### src/rtl/cond_flags_gen.sv
// cond_flags_gen
//   Multi-cycle magnitude comparator. It produces a one-hot lt/eq/gt flag
//   triple for the ALU condition checker. Operands are compared MSB-first,
//   DIGIT bits per cycle. The scan stops at the first digit that differs.
//   BUS_WIDTH must be an integer multiple of DIGIT.
//
// Parameters
//   BUS_WIDTH  operand width in bits
//   DIGIT      bits examined per cycle
//   SIGNED     1 = two's-complement compare, 0 = unsigned compare
//
// Ports
//   clk        rising-edge clock
//   rst        synchronous, active-high reset
//   in_valid   operands a/b valid
//   in_ready   operands can be accepted (high only while idle)
//   a, b       operands
//   out_valid  lt/eq/gt hold a fresh result
//   out_ready  consumer accepts the result
//   busy       scan in progress or result pending
//   lt/eq/gt   a < b, a == b, a > b. They hold their value until the next
//              result replaces them.
module cond_flags_gen #(
  parameter int BUS_WIDTH = 8,
  parameter int DIGIT     = 1,
  parameter int SIGNED    = 1
) (
  input  logic                 clk,
  input  logic                 rst,
  input  logic                 in_valid,
  output logic                 in_ready,
  input  logic [BUS_WIDTH-1:0] a,
  input  logic [BUS_WIDTH-1:0] b,
  output logic                 out_valid,
  input  logic                 out_ready,
  output logic                 busy,
  output logic                 lt,
  output logic                 eq,
  output logic                 gt
);

  localparam int N  = BUS_WIDTH / DIGIT;
  localparam int CW = (N > 1) ? $clog2(N) : 1;

  // Flipping the sign bit maps two's-complement order onto unsigned order.
  // The scan itself can then always be an unsigned compare.
  localparam logic [BUS_WIDTH-1:0] MSB_FLIP =
    (SIGNED != 0) ? (BUS_WIDTH'(1) << (BUS_WIDTH - 1)) : '0;

  typedef enum logic [1:0] {
    IDLE,
    SCAN,
    DONE
  } state_t;

  state_t               state;
  logic [BUS_WIDTH-1:0] sh_a;
  logic [BUS_WIDTH-1:0] sh_b;
  logic [CW-1:0]        cnt;
  logic [DIGIT-1:0]     dig_a;
  logic [DIGIT-1:0]     dig_b;

  always_comb begin
    dig_a = sh_a[BUS_WIDTH-1 -: DIGIT];
    dig_b = sh_b[BUS_WIDTH-1 -: DIGIT];
  end

  always_ff @(posedge clk) begin
    if (rst) begin
      state     <= IDLE;
      in_ready  <= 1'b1;
      out_valid <= 1'b0;
      busy      <= 1'b0;
      lt        <= 1'b0;
      eq        <= 1'b0;
      gt        <= 1'b0;
      sh_a      <= '0;
      sh_b      <= '0;
      cnt       <= '0;
    end else begin
      case (state)
        IDLE: begin
          if (in_valid && in_ready) begin
            sh_a     <= a ^ MSB_FLIP;
            sh_b     <= b ^ MSB_FLIP;
            cnt      <= '0;
            in_ready <= 1'b0;
            busy     <= 1'b1;
            state    <= SCAN;
          end
        end
        SCAN: begin
          if (dig_a != dig_b) begin
            lt        <= (dig_a < dig_b);
            gt        <= (dig_a > dig_b);
            eq        <= 1'b0;
            out_valid <= 1'b1;
            state     <= DONE;
          end else if (cnt == CW'(N - 1)) begin
            lt        <= 1'b0;
            gt        <= 1'b0;
            eq        <= 1'b1;
            out_valid <= 1'b1;
            state     <= DONE;
          end else begin
            sh_a <= sh_a << DIGIT;
            sh_b <= sh_b << DIGIT;
            cnt  <= cnt + CW'(1);
          end
        end
        DONE: begin
          if (out_ready) begin
            out_valid <= 1'b0;
            busy      <= 1'b0;
            in_ready  <= 1'b1;
            state     <= IDLE;
          end
        end
        default: begin
          state     <= IDLE;
          in_ready  <= 1'b1;
          out_valid <= 1'b0;
          busy      <= 1'b0;
        end
      endcase
    end
  end

endmodule

### config.mk
export PLATFORM = ihp-sg13g2
export DESIGN_NAME = cond_flags_gen
export DESIGN_NICKNAME = d
export VERILOG_FILES = /design/src/rtl/cond_flags_gen.sv
export SDC_FILE = /design/constraint.sdc
export NUM_CORES = 1
export LEC_CHECK = 0
export ABC_AREA = 1
export BUFFER_PORTS_ARGS = -buffer_cell sg13g2_buf_2
export CORE_MARGIN = 22
export CORE_UTILIZATION = 25
export DETAILED_ROUTE_END_ITERATION = 8
export GPL_TIMING_DRIVEN = 0
export PLACE_DENSITY_LB_ADDON = 0.05
export SLEW_MARGIN = 20
export SYNTH_ARGS = -nofsm -noshare
export SYNTH_HDL_FRONTEND = slang
export SYNTH_SLANG_ARGS = --single-unit
export TNS_END_PERCENT = 1
### constraint.sdc
create_clock -name clk -period 1.4 [get_ports clk]
set_clock_uncertainty 0.05 [all_clocks]
set_input_delay 0.07 -clock clk [delete_from_list [all_inputs] [get_ports clk]]
set_output_delay 0.07 -clock clk [all_outputs]
set_load 0.03 [all_outputs]
==> results of run 1 <==
==> cell families (layout without fill, tap and decap cells) <==
family,after synthesis,after routing,synth area share
buf+inv,27,69,0.0819
xor+xnor,1,1,0.00541
simple gates,108,108,0.325
compound gates,27,27,0.0913
other cells,1,27,0.00271
flops,27,27,0.493
==> worst max-delay path by stage <==
stage	cells past startpoint	startpoint	to	slack, ns
detailed placement	9	state[0]	sh_a[5]	-0.16
floorplan	7	in_ready	sh_b[3]	0.37
global placement	8	state[0]	sh_a[4]	0.12
CTS	9	state[0]	sh_a[3]	0.02
finish	8	state[0]	cnt[1]	0.15
global route	9	state[0]	sh_a[3]	0.02
==> layer usage <==
layer   track usage  up-vias
Metal5            0        -
Metal4            0        0
Metal3       0.0588        2
Metal2       0.0883      479
Metal1            -      728
==> power by group <==
group	switching (mW)	total [mW]	internal [mW]
logic	0.406	0.715	0.310
registers	0.0659	1.35	1.29
clock network	0.183	0.319	0.135
==> worst register-to-register path: cells and delay by family, from the launching register on <==
| kind | cells | stage delay (ns) |
|---|---|---|
| AOI/OAI and AO/OA | 1 | 0.07 |
| DFF | 1 | 0.23 |
| buffers and inverters | 4 | 0.45 |
| and+or+nand+nor | 3 | 0.33 |
==> through the flow <==
| step | setup WS (ns) | power [mW] |
|---|---|---|
| floorplan | 0.369 | 1.87 |
| global placement | 0.125 | 2.05 |
| detailed placement | -0.159 | 2.08 |
| CTS | 0.0185 | 2.41 |
| global route | 0.0226 | 2.55 |
| finish | 0.152 | 2.39 |
==> flip-flops by register name, indices dropped and copies added (netlist names) <==
| register | count |
|---|---|
| busy | 1 |
| cnt | 3 |
| eq | 1 |
| gt | 1 |
| in_ready | 1 |
| lt | 1 |
| out_valid | 1 |
| sh_a | 8 |
| sh_b | 8 |
| state | 2 |
==> layout make-up <==
cell class	count	area, um^2	area share
clock inverters	1	5.44	0.00165
multi-input cells	136	1140	0.345
clock buffers	5	72.6	0.0220
repair buffers	36	345	0.105
plain buffers	8	109	0.0330
flip-flops and latches	27	1320	0.401
inverters	19	111	0.0336
tie cells	27	196	0.0594
==> layout by cell type (no fill, tap or decap) <==
master          n
nand2_1        34
dfrbpq_1       27
nand3_1         8
buf_1           8
nand3b_1        2
dlygate4sd3_1   2
inv_4           1
tiehi          27
a21oi_1        26
buf_2          29
nor2b_1         3
nand2b_2        1
buf_8           3
nor3_1          2
nand2b_1        1
nand2_2        14
o21ai_1         1
inv_1          18
buf_4           7
xnor2_1         1
nor2_1         43
inv_2           1
==> timing repair <==
item / in CTS / in global routing
hold endpoints to repair: 3 / 0
resized for setup: 2 / 6
hold buffers: 2 / 0
setup buffers: 1 / 0
pin swaps: 0 / 0
setup endpoints to repair: 17 / 17
==> results.tsv, run 1 <==
stage	metric	value	unit
synthesis	synthTopCellsByCount	nor2_1 (43), nand2_1 (34), dfrbpq_1 (27), a21oi_1 (26), inv_1 (17)	
layout	drive_above_1_share	0.216	
synthesis	synth_area_leader_cell	dfrbpq_1	
floorplanning	placementRows	27	
global_route	grt_max_degree	9	
power_and_ir_drop	p_leak	455	nW
global_route	grt_overflow	0	
setup_path	crit_path_max_fanout	8	
synthesis	synth_warnings	1	
timing	drv_slew	0	
clock_tree	path_clk_slew	0.06	ns
clock_tree	cts-htree-levels	2	
floorplanning	nWellTaps	0	
timing	hold_viol	0	
routing	vias	1209	
floorplanning	start_util	0.255	
clock_tree	cts_root_buf	buf_4	
layout	fillCellCount	748	
timing	setup_viol	0	
setup_path	cp_cell_sequence	nand2_2 > buf_1 > buf_4 > buf_2 > buf_2 > nor3_1 > nand2_2 > a21oi_1	
routing	route.metal4.wl	2	um
synthesis	synth.most_common_cell	nor2_1	
setup_path	worst_path_largest_cell_delay	0.23	ns
global_route	grt_pass1_wl	8340	um
clock_tree	cts_tree	built	
job	cap_violations	0	
timing	holdWs	0.0469	ns
routing	drc	0	
layout	area_delta_synth_final	23.0	%
power_and_ir_drop	power.density	724	nW/um^2
status	run_status	complete, no violations	
global_route	grt_antenna_before_repair	0	
setup_path	required	1.43	ns
clock_tree	clkLatencyLatePin	0.20	ns
layout	final_cells	259	
routing	drt_wl_total	5290	um
synthesis	ys_seq_elements	27	
timing	rsz0062_at_grt	false	
routing	metal3_length	2290	um
placed_design	placed_area	3160	um^2
global_route	grtUsageTotal	0.0359	
synthesis	avgSynthCellArea	14.0	um^2
synthesis	synth_area_leaders	dfrbpq_1 (49%), nor2_1 (12%), nand2_1 (9.2%)	
routing	wl_metal2	2990	um
setup_path	critical_path_buf_inv_count	4	
setup_path	timing.rr.end	cnt[1]	
floorplanning	core_area	10500	um^2
setup_path	crit_type	reg2reg	
layout	diodes	0	
setup_path	end_kind	flip-flop	
routing	wl_per_cell	20.4	um
timing	fin_crit	1.25	ns
floorplanning	die_w	148	um
layout	num-nets-final	280	
setup_path	r2r-start	state[0]	
setup_path	reg2reg_depth	8	
worst_hold_path	min_path_cells	4	
setup_path	slowest_stage	dfrbpq_1	
layout	fin_util	0.313	
routing	drt_iter0_markers	17	
setup_path	arrival	1.27	ns
setup_path	startpoint_type	flip-flop	
timing	worstMarginPinSlew	0.200	ns
layout	fin_area	3300	um^2
power_and_ir_drop	vdd_drop_max	3.30	mV
worst_hold_path	hp-start	a[0]	
placed_design	placed_cells	250	
clock_tree	cts_num_sinks	27	
setup_path	ff2ff_setup_slack	0.15	ns
global_route	grt_pass1_vias	1309	
floorplanning	dieHeight	148	um
clock_tree	cts_buffers	5	
worst_hold_path	min_to	sh_a[0]	
placed_design	portBuffers	25	
floorplanning	dieArea	21800	um^2
timing	fin_crit_sh	0.891	
routing	firstDrtPassIters	4	
timing	timing.slew.headroom	0.920	
placed_design	dp_hpwl	4160	um
routing	via_per_inst	4.67	
synthesis	synth_top_area_frac	0.493	
floorplanning	boundaryPins	26	
synthesis	yosysUniqueCellTypes	19	
synthesis	ys_seq_area_frac	0.493	
worst_hold_path	min_path_type	in2reg	
routing	ant_nets	0	
synthesis	synth-main-ff-cell	dfrbpq_1	
synthesis	syn_inst	191	
timing	fmax	801	MHz
timing	drv_fanout	0	
setup_path	crit_family	buffers and inverters	
routing	topRoutingLayerUsed	Metal4	
timing	setup-tns-final	0	ns
synthesis	syn_area	2680	um^2
placed_design	gp_congestion	0.470	
clock_tree	clockBufferDepth	2	
(Power assumes the default switching activity.)
==> run 2, diff against run 1 <==
Settings changed: REMOVE_ABC_BUFFERS set to 1.
Clock period 1.4 ns to 1.59 ns, I/O delays scaled along.
==> run 2 against run 1 <==
Net effect:
- wire length down 5.6%
- combinational power shrank 25%
- die area is the same
- non-clock buffer count is 7 lower
- cell count fell by 2.7%
- critical path type unchanged
- highest routed layer unchanged
==> results.tsv, run 2 (synthesized netlist as in run 1, its figures left out) <==
stage	metric	value	unit	change
timing	fmax	713	MHz	-11%
layout	final_common_cell	nor2_1		
setup_path	slowest_stage	dfrbpq_1		
floorplanning	dieHeight	148	um	unchanged
clock_tree	cts_tree	built		
floorplanning	dieArea	21800	um^2	unchanged
global_route	use_metal2	0.0834		-0.00492
setup_path	crit_type	reg2reg		
global_route	grt_overflow	0		unchanged
floorplanning	start_util	0.255		unchanged
routing	drt_iter0_markers	44		+27
routing	wl_per_cell	19.8	um	-3.0%
job	cap_violations	0		unchanged
global_route	grt_pass1_vias	1294		-1.1%
clock_tree	cts-htree-levels	2		unchanged
timing	fin_crit_sh	0.882		-0.00925
floorplanning	die_w	148	um	unchanged
clock_tree	cts_num_sinks	27		unchanged
timing	holdWs	0.0102	ns	-0.0367 ns
routing	firstDrtPassIters	4		unchanged
timing	rsz0062_at_grt	false		
clock_tree	clkLatencyLatePin	0.20	ns	about the same
layout	num-nets-final	273		-2.5%
setup_path	arrival	1.45	ns	+0.18 ns
timing	drv_fanout	0		unchanged
worst_hold_path	min_path_type	in2reg		
status	run_status	complete, no violations		
floorplanning	nWellTaps	0		unchanged
layout	area_delta_synth_final	18.0	%	
layout	final_cells	252		-2.7%
global_route	use_metal4	0		unchanged
global_route	grt_antenna_before_repair	0		unchanged
global_route	busiest_layer	Metal2		
setup_path	required	1.63	ns	+0.20 ns
clock_tree	hold_buffers	0		-2
setup_path	critical_path_buf_inv_count	5		+1
timing	setup_viol	0		unchanged
routing	drt_wl_total	5000	um	-5.6%
global_route	grt_pass1_wl	8120	um	-2.7%
setup_path	crit_family	buffers and inverters		
layout	reg_top3	sh_a: 8 flops, sh_b: 8 flops, cnt: 3 flops		
timing	setup-tns-final	0	ns	unchanged
timing	fin_crit	1.40	ns	+0.155 ns
routing	drc	0		unchanged
routing	via_per_inst	4.77		+2.1%
layout	fin_area	3160	um^2	-4.1%
placed_design	placed_area	3080	um^2	-2.5%
routing	vias	1201		-0.66%
timing	timing.slew.headroom	0.905		-0.0148
timing	worstMarginPinSlew	0.237	ns	+0.0370 ns
power_and_ir_drop	vdd_drop_max	6.23	mV	+89%
timing	drv_slew	0		unchanged
global_route	grtUsageTotal	0.0341		-0.00185
floorplanning	core_area	10500	um^2	unchanged
clock_tree	cts_root_buf	buf_4		
global_route	grt_max_degree	9		unchanged
floorplanning	placementRows	27		unchanged
layout	fillCellCount	764		+2.1%
placed_design	portBuffers	25		unchanged
setup_path	worst_path_largest_cell_delay	0.21	ns	-0.02 ns
floorplanning	boundaryPins	26		unchanged
routing	ant_nets	0		unchanged
placed_design	gp_congestion	0.481		+2.2%
power_and_ir_drop	p_total	2.00	mW	-16%
global_route	use_metal3	0.0561		-0.00275
power_and_ir_drop	power.density	632	nW/um^2	-13%
clock_tree	clockBufferDepth	2		unchanged
placed_design	dp_hpwl	3820	um	-8.2%
clock_tree	path_clk_slew	0.05	ns	about the same
setup_path	crit_path_max_fanout	8		unchanged
clock_tree	cts_buffers	5		unchanged
setup_path	cp_cell_sequence	inv_2 > nand2_2 > buf_2 > inv_4 > nand3_1 > nand2_2 > buf_4 > buf_2 > nand2_1 > nand2_1 > nor2_1		
layout	diodes	0		unchanged
power_and_ir_drop	p_leak	460	nW	+1.0%
layout	mostFrequentLayoutCells	nor2_1 (43), nand2_1 (34), dfrbpq_1 (27), tiehi (27), buf_2 (27)		
placed_design	placed_cells	246		-1.6%
layout	drive_above_1_share	0.194		-0.0218
timing	hold_viol	0		unchanged
setup_path	startpoint_type	flip-flop		
setup_path	end_kind	flip-flop		
==> run 2: cell count changes in the layout (fill, tap and decap cells not counted) <==
| cell | change |
|---|---|
| buf_1 | +1 |
| buf_2 | -2 |
| buf_4 | -1 |
| buf_8 | -3 |
| dlygate4sd3_1 | -2 |
| nand2b_1 | +1 |
| nand2b_2 | -1 |
==> run 2: worst paths after layout <==
kind              cells after the start         to  slack [ns]  startpoint
setup reg to reg                     11    sh_b[2]        0.19    state[1]
setup / recovery                     11    sh_b[2]        0.19    state[1]
hold / removal                        3    sh_b[0]        0.01        b[0]
hold reg to reg                       2  out_valid        0.24   out_valid
==> run 2: what timing repair did <==
action	in CTS	in global routing
setup endpoints to repair	18	6
pin swaps	1	0
setup buffers	1	0
endpoints found under the hold margin	0	0
gates resized for setup	3	1
==> run 2: power breakdown <==
part	switching (mW)	internal, mW	total, mW
combinational	0.334	0.203	0.537
clock	0.152	0.119	0.271
sequential	0.0566	1.13	1.19
==> run 2: layout make-up <==
| cell class | count | area, um^2 | share of cell area |
|---|---|---|---|
| tie cells | 27 | 196 | 0.0619 |
| flip-flops and latches | 27 | 1320 | 0.418 |
| clock buffers | 5 | 72.6 | 0.0229 |
| multi-input cells | 136 | 1130 | 0.358 |
| repair buffers | 37 | 325 | 0.103 |
| inverters | 19 | 111 | 0.0350 |
| clock inverters | 1 | 5.44 | 0.00172 |
==> run 2: per-layer routing <==
| metal | up-vias | routed length, um |
|---|---|---|
| Metal3 | 4 | 2330 |
| Metal5 | - | 0 |
| Metal2 | 485 | 2660 |
| Metal1 | 712 | - |
| Metal4 | 0 | 12 |
==> run 2: through the flow <==
step / setup WS (ns) / util
after global placement: -0.310 / 0.284
after floorplan: 0.225 / -
after global routing: 0.0332 / 0.300
final: 0.188 / 0.300
after CTS: 0.0388 / 0.301
after detailed placement: -0.282 / 0.292
==> run 2: tightest hold or removal path: cells and delay by family <==
kind                   cells  cell delay (ns)
AOI/OAI and AO/OA          1             0.05
buffers and inverters      1             0.06
and+or+nand+nor            1             0.04
==> run 3, diff against run 2 <==
Settings changed: HOLD_SLACK_MARGIN set to 0.05, REMOVE_ABC_BUFFERS 1 to unset.
==> run 3 against run 2 <==
Net effect:
- worst setup slack better by 0.011 ns
- non-clock buffer count is 9 higher
- die area stayed put
- total power is 4.5% higher
- critical path type unchanged
==> results.tsv, run 3 (synthesized netlist as in run 1, its figures left out) <==
stage	metric	value	unit	change
floorplanning	nWellTaps	0		unchanged
clock_tree	cts_buffers	5		unchanged
timing	setup_ws	0.198	ns	+0.0107 ns
power_and_ir_drop	p_total	2.09	mW	+4.5%
floorplanning	placementRows	27		unchanged
layout	area_delta_synth_final	23.0	%	
global_route	grt_antenna_before_repair	0		unchanged
timing	setup_viol	0		unchanged
timing	fin_crit_sh	0.875		-0.00675
layout	num-nets-final	282		+3.3%
setup_path	crit_type	reg2reg		
worst_hold_path	min_path_type	in2reg		
setup_path	arrival	1.43	ns	-0.02 ns
global_route	grt_pass1_vias	1304		+0.77%
clock_tree	cts_root_buf	buf_4		
clock_tree	clockBufferDepth	2		unchanged
setup_path	startpoint_type	flip-flop		
setup_path	crit_path_max_fanout	8		unchanged
floorplanning	start_util	0.255		unchanged
timing	setup-tns-final	0	ns	unchanged
global_route	grt_overflow	0		unchanged
placed_design	placed_area	3160	um^2	+2.6%
layout	diodes	0		unchanged
setup_path	required	1.63	ns	about the same
layout	fillCellCount	753		-1.4%
timing	timing.slew.headroom	0.892		-0.0136
status	run_status	complete, no violations		
placed_design	gp_congestion	0.470		-2.1%
floorplanning	dieHeight	148	um	unchanged
timing	hold_viol	0		unchanged
global_route	grt_max_degree	9		unchanged
clock_tree	clkLatencyLatePin	0.20	ns	about the same
timing	fmax	719	MHz	+0.77%
clock_tree	cts_tree	built		
clock_tree	path_clk_slew	0.05	ns	about the same
routing	drt_wl_total	5270	um	+5.4%
timing	drv_slew	0		unchanged
floorplanning	die_w	148	um	unchanged
clock_tree	cts_num_sinks	27		unchanged
routing	via_per_inst	4.67		-2.1%
timing	worstMarginPinSlew	0.272	ns	+0.0342 ns
routing	metal3_length	2280	um	-2.1%
layout	fin_util	0.313		+0.0127
clock_tree	cts-htree-levels	2		unchanged
timing	fin_crit	1.39	ns	-0.0107 ns
floorplanning	boundaryPins	26		unchanged
placed_design	portBuffers	25		unchanged
global_route	grtUsageTotal	0.0357		+0.00166
routing	wl_metal2	2980	um	+12%
routing	vias	1218		+1.4%
layout	reg_top3	sh_a: 8 flops, sh_b: 8 flops, cnt: 3 flops		
floorplanning	dieArea	21800	um^2	unchanged
timing	rsz0062_at_grt	false		
setup_path	end_kind	flip-flop		
power_and_ir_drop	power.density	633	nW/um^2	+0.24%
layout	mostFrequentLayoutCells	nor2_1 (43), nand2_1 (34), buf_2 (27), dfrbpq_1 (27), tiehi (27)		
routing	drt_iter0_markers	26		-41%
routing	wl_per_cell	20.2	um	+1.8%
routing	firstDrtPassIters	4		unchanged
job	cap_violations	0		unchanged
global_route	grt_pass1_wl	8300	um	+2.2%
placed_design	dp_hpwl	4160	um	+9.0%
layout	fin_area	3300	um^2	+4.2%
routing	drc	0		unchanged
timing	drv_fanout	0		unchanged
routing	ant_nets	0		unchanged
placed_design	dp_slack	0.0310	ns	+0.313 ns
routing	route.metal4.wl	3	um	-75%
power_and_ir_drop	vdd_drop_max	2.73	mV	-56%
floorplanning	core_area	10500	um^2	unchanged
layout	final_common_cell	nor2_1		
layout	drive_above_1_share	0.195		+0.000958
power_and_ir_drop	p_leak	455	nW	-1.2%
[run 3: area by class of cell]
type                    instances  area [um^2]  area share
clock inverters                 1         5.44     0.00165
flip-flops and latches         27         1320       0.401
repair buffers                 38          350       0.106
clock buffers                   5         72.6      0.0220
tie cells                      27          196      0.0594
plain buffers                   8          109      0.0330
multi-input cells             136         1130       0.343
inverters                      19          111      0.0336
[run 3: routing by layer]
layer,GRT usage,vias to the layer above,part of all wire
Metal2,0.0879,482,0.57
Metal5,0,-,0
Metal3,0.0585,2,0.43
Metal4,0,0,0.00057
Metal1,-,734,-
[run 3: where the power goes]
part / switching, mW / internal, mW
combinational: 0.355 / 0.260
sequential: 0.0583 / 1.13
clock: 0.162 / 0.119
total: 0.575 / 1.51
[run 3: critical path, stage by stage, from the launching register on]
cell and delay (ns):
dfrbpq_1 0.22, nor2_1 0.10, nand2b_1 0.23, nand2_2 0.17, buf_8 0.11, buf_1 0.24, nand2_2 0.08, nand2_1 0.04
nor2_1 0.03
[run 3: stage by stage]
step           std cells  hold WS [ns]
2_1_floorplan        217        0.0822
3_3_place_gp         242         0.227
3_5_place_dp         250         0.221
4_1_cts              259        0.0641
5_1_grt              261        0.0708
6_report             261        0.0755
[run 3: worst paths after layout]
path                     to  slack [ns]  startpoint  cells past startpoint
setup / recovery    sh_a[7]        0.20    state[0]                      8
hold / removal     state[1]        0.08   out_ready                      4
setup reg to reg    sh_a[7]        0.20    state[0]                      8
hold reg to reg   out_valid        0.24   out_valid                      2
[run 3: what timing repair did]
item	4_1_cts	5_1_grt
hold buffers	3	0
hold endpoints to repair	8	0
setup buffers	0	2
gates resized for setup	0	1
endpoints found under the setup margin	0	16
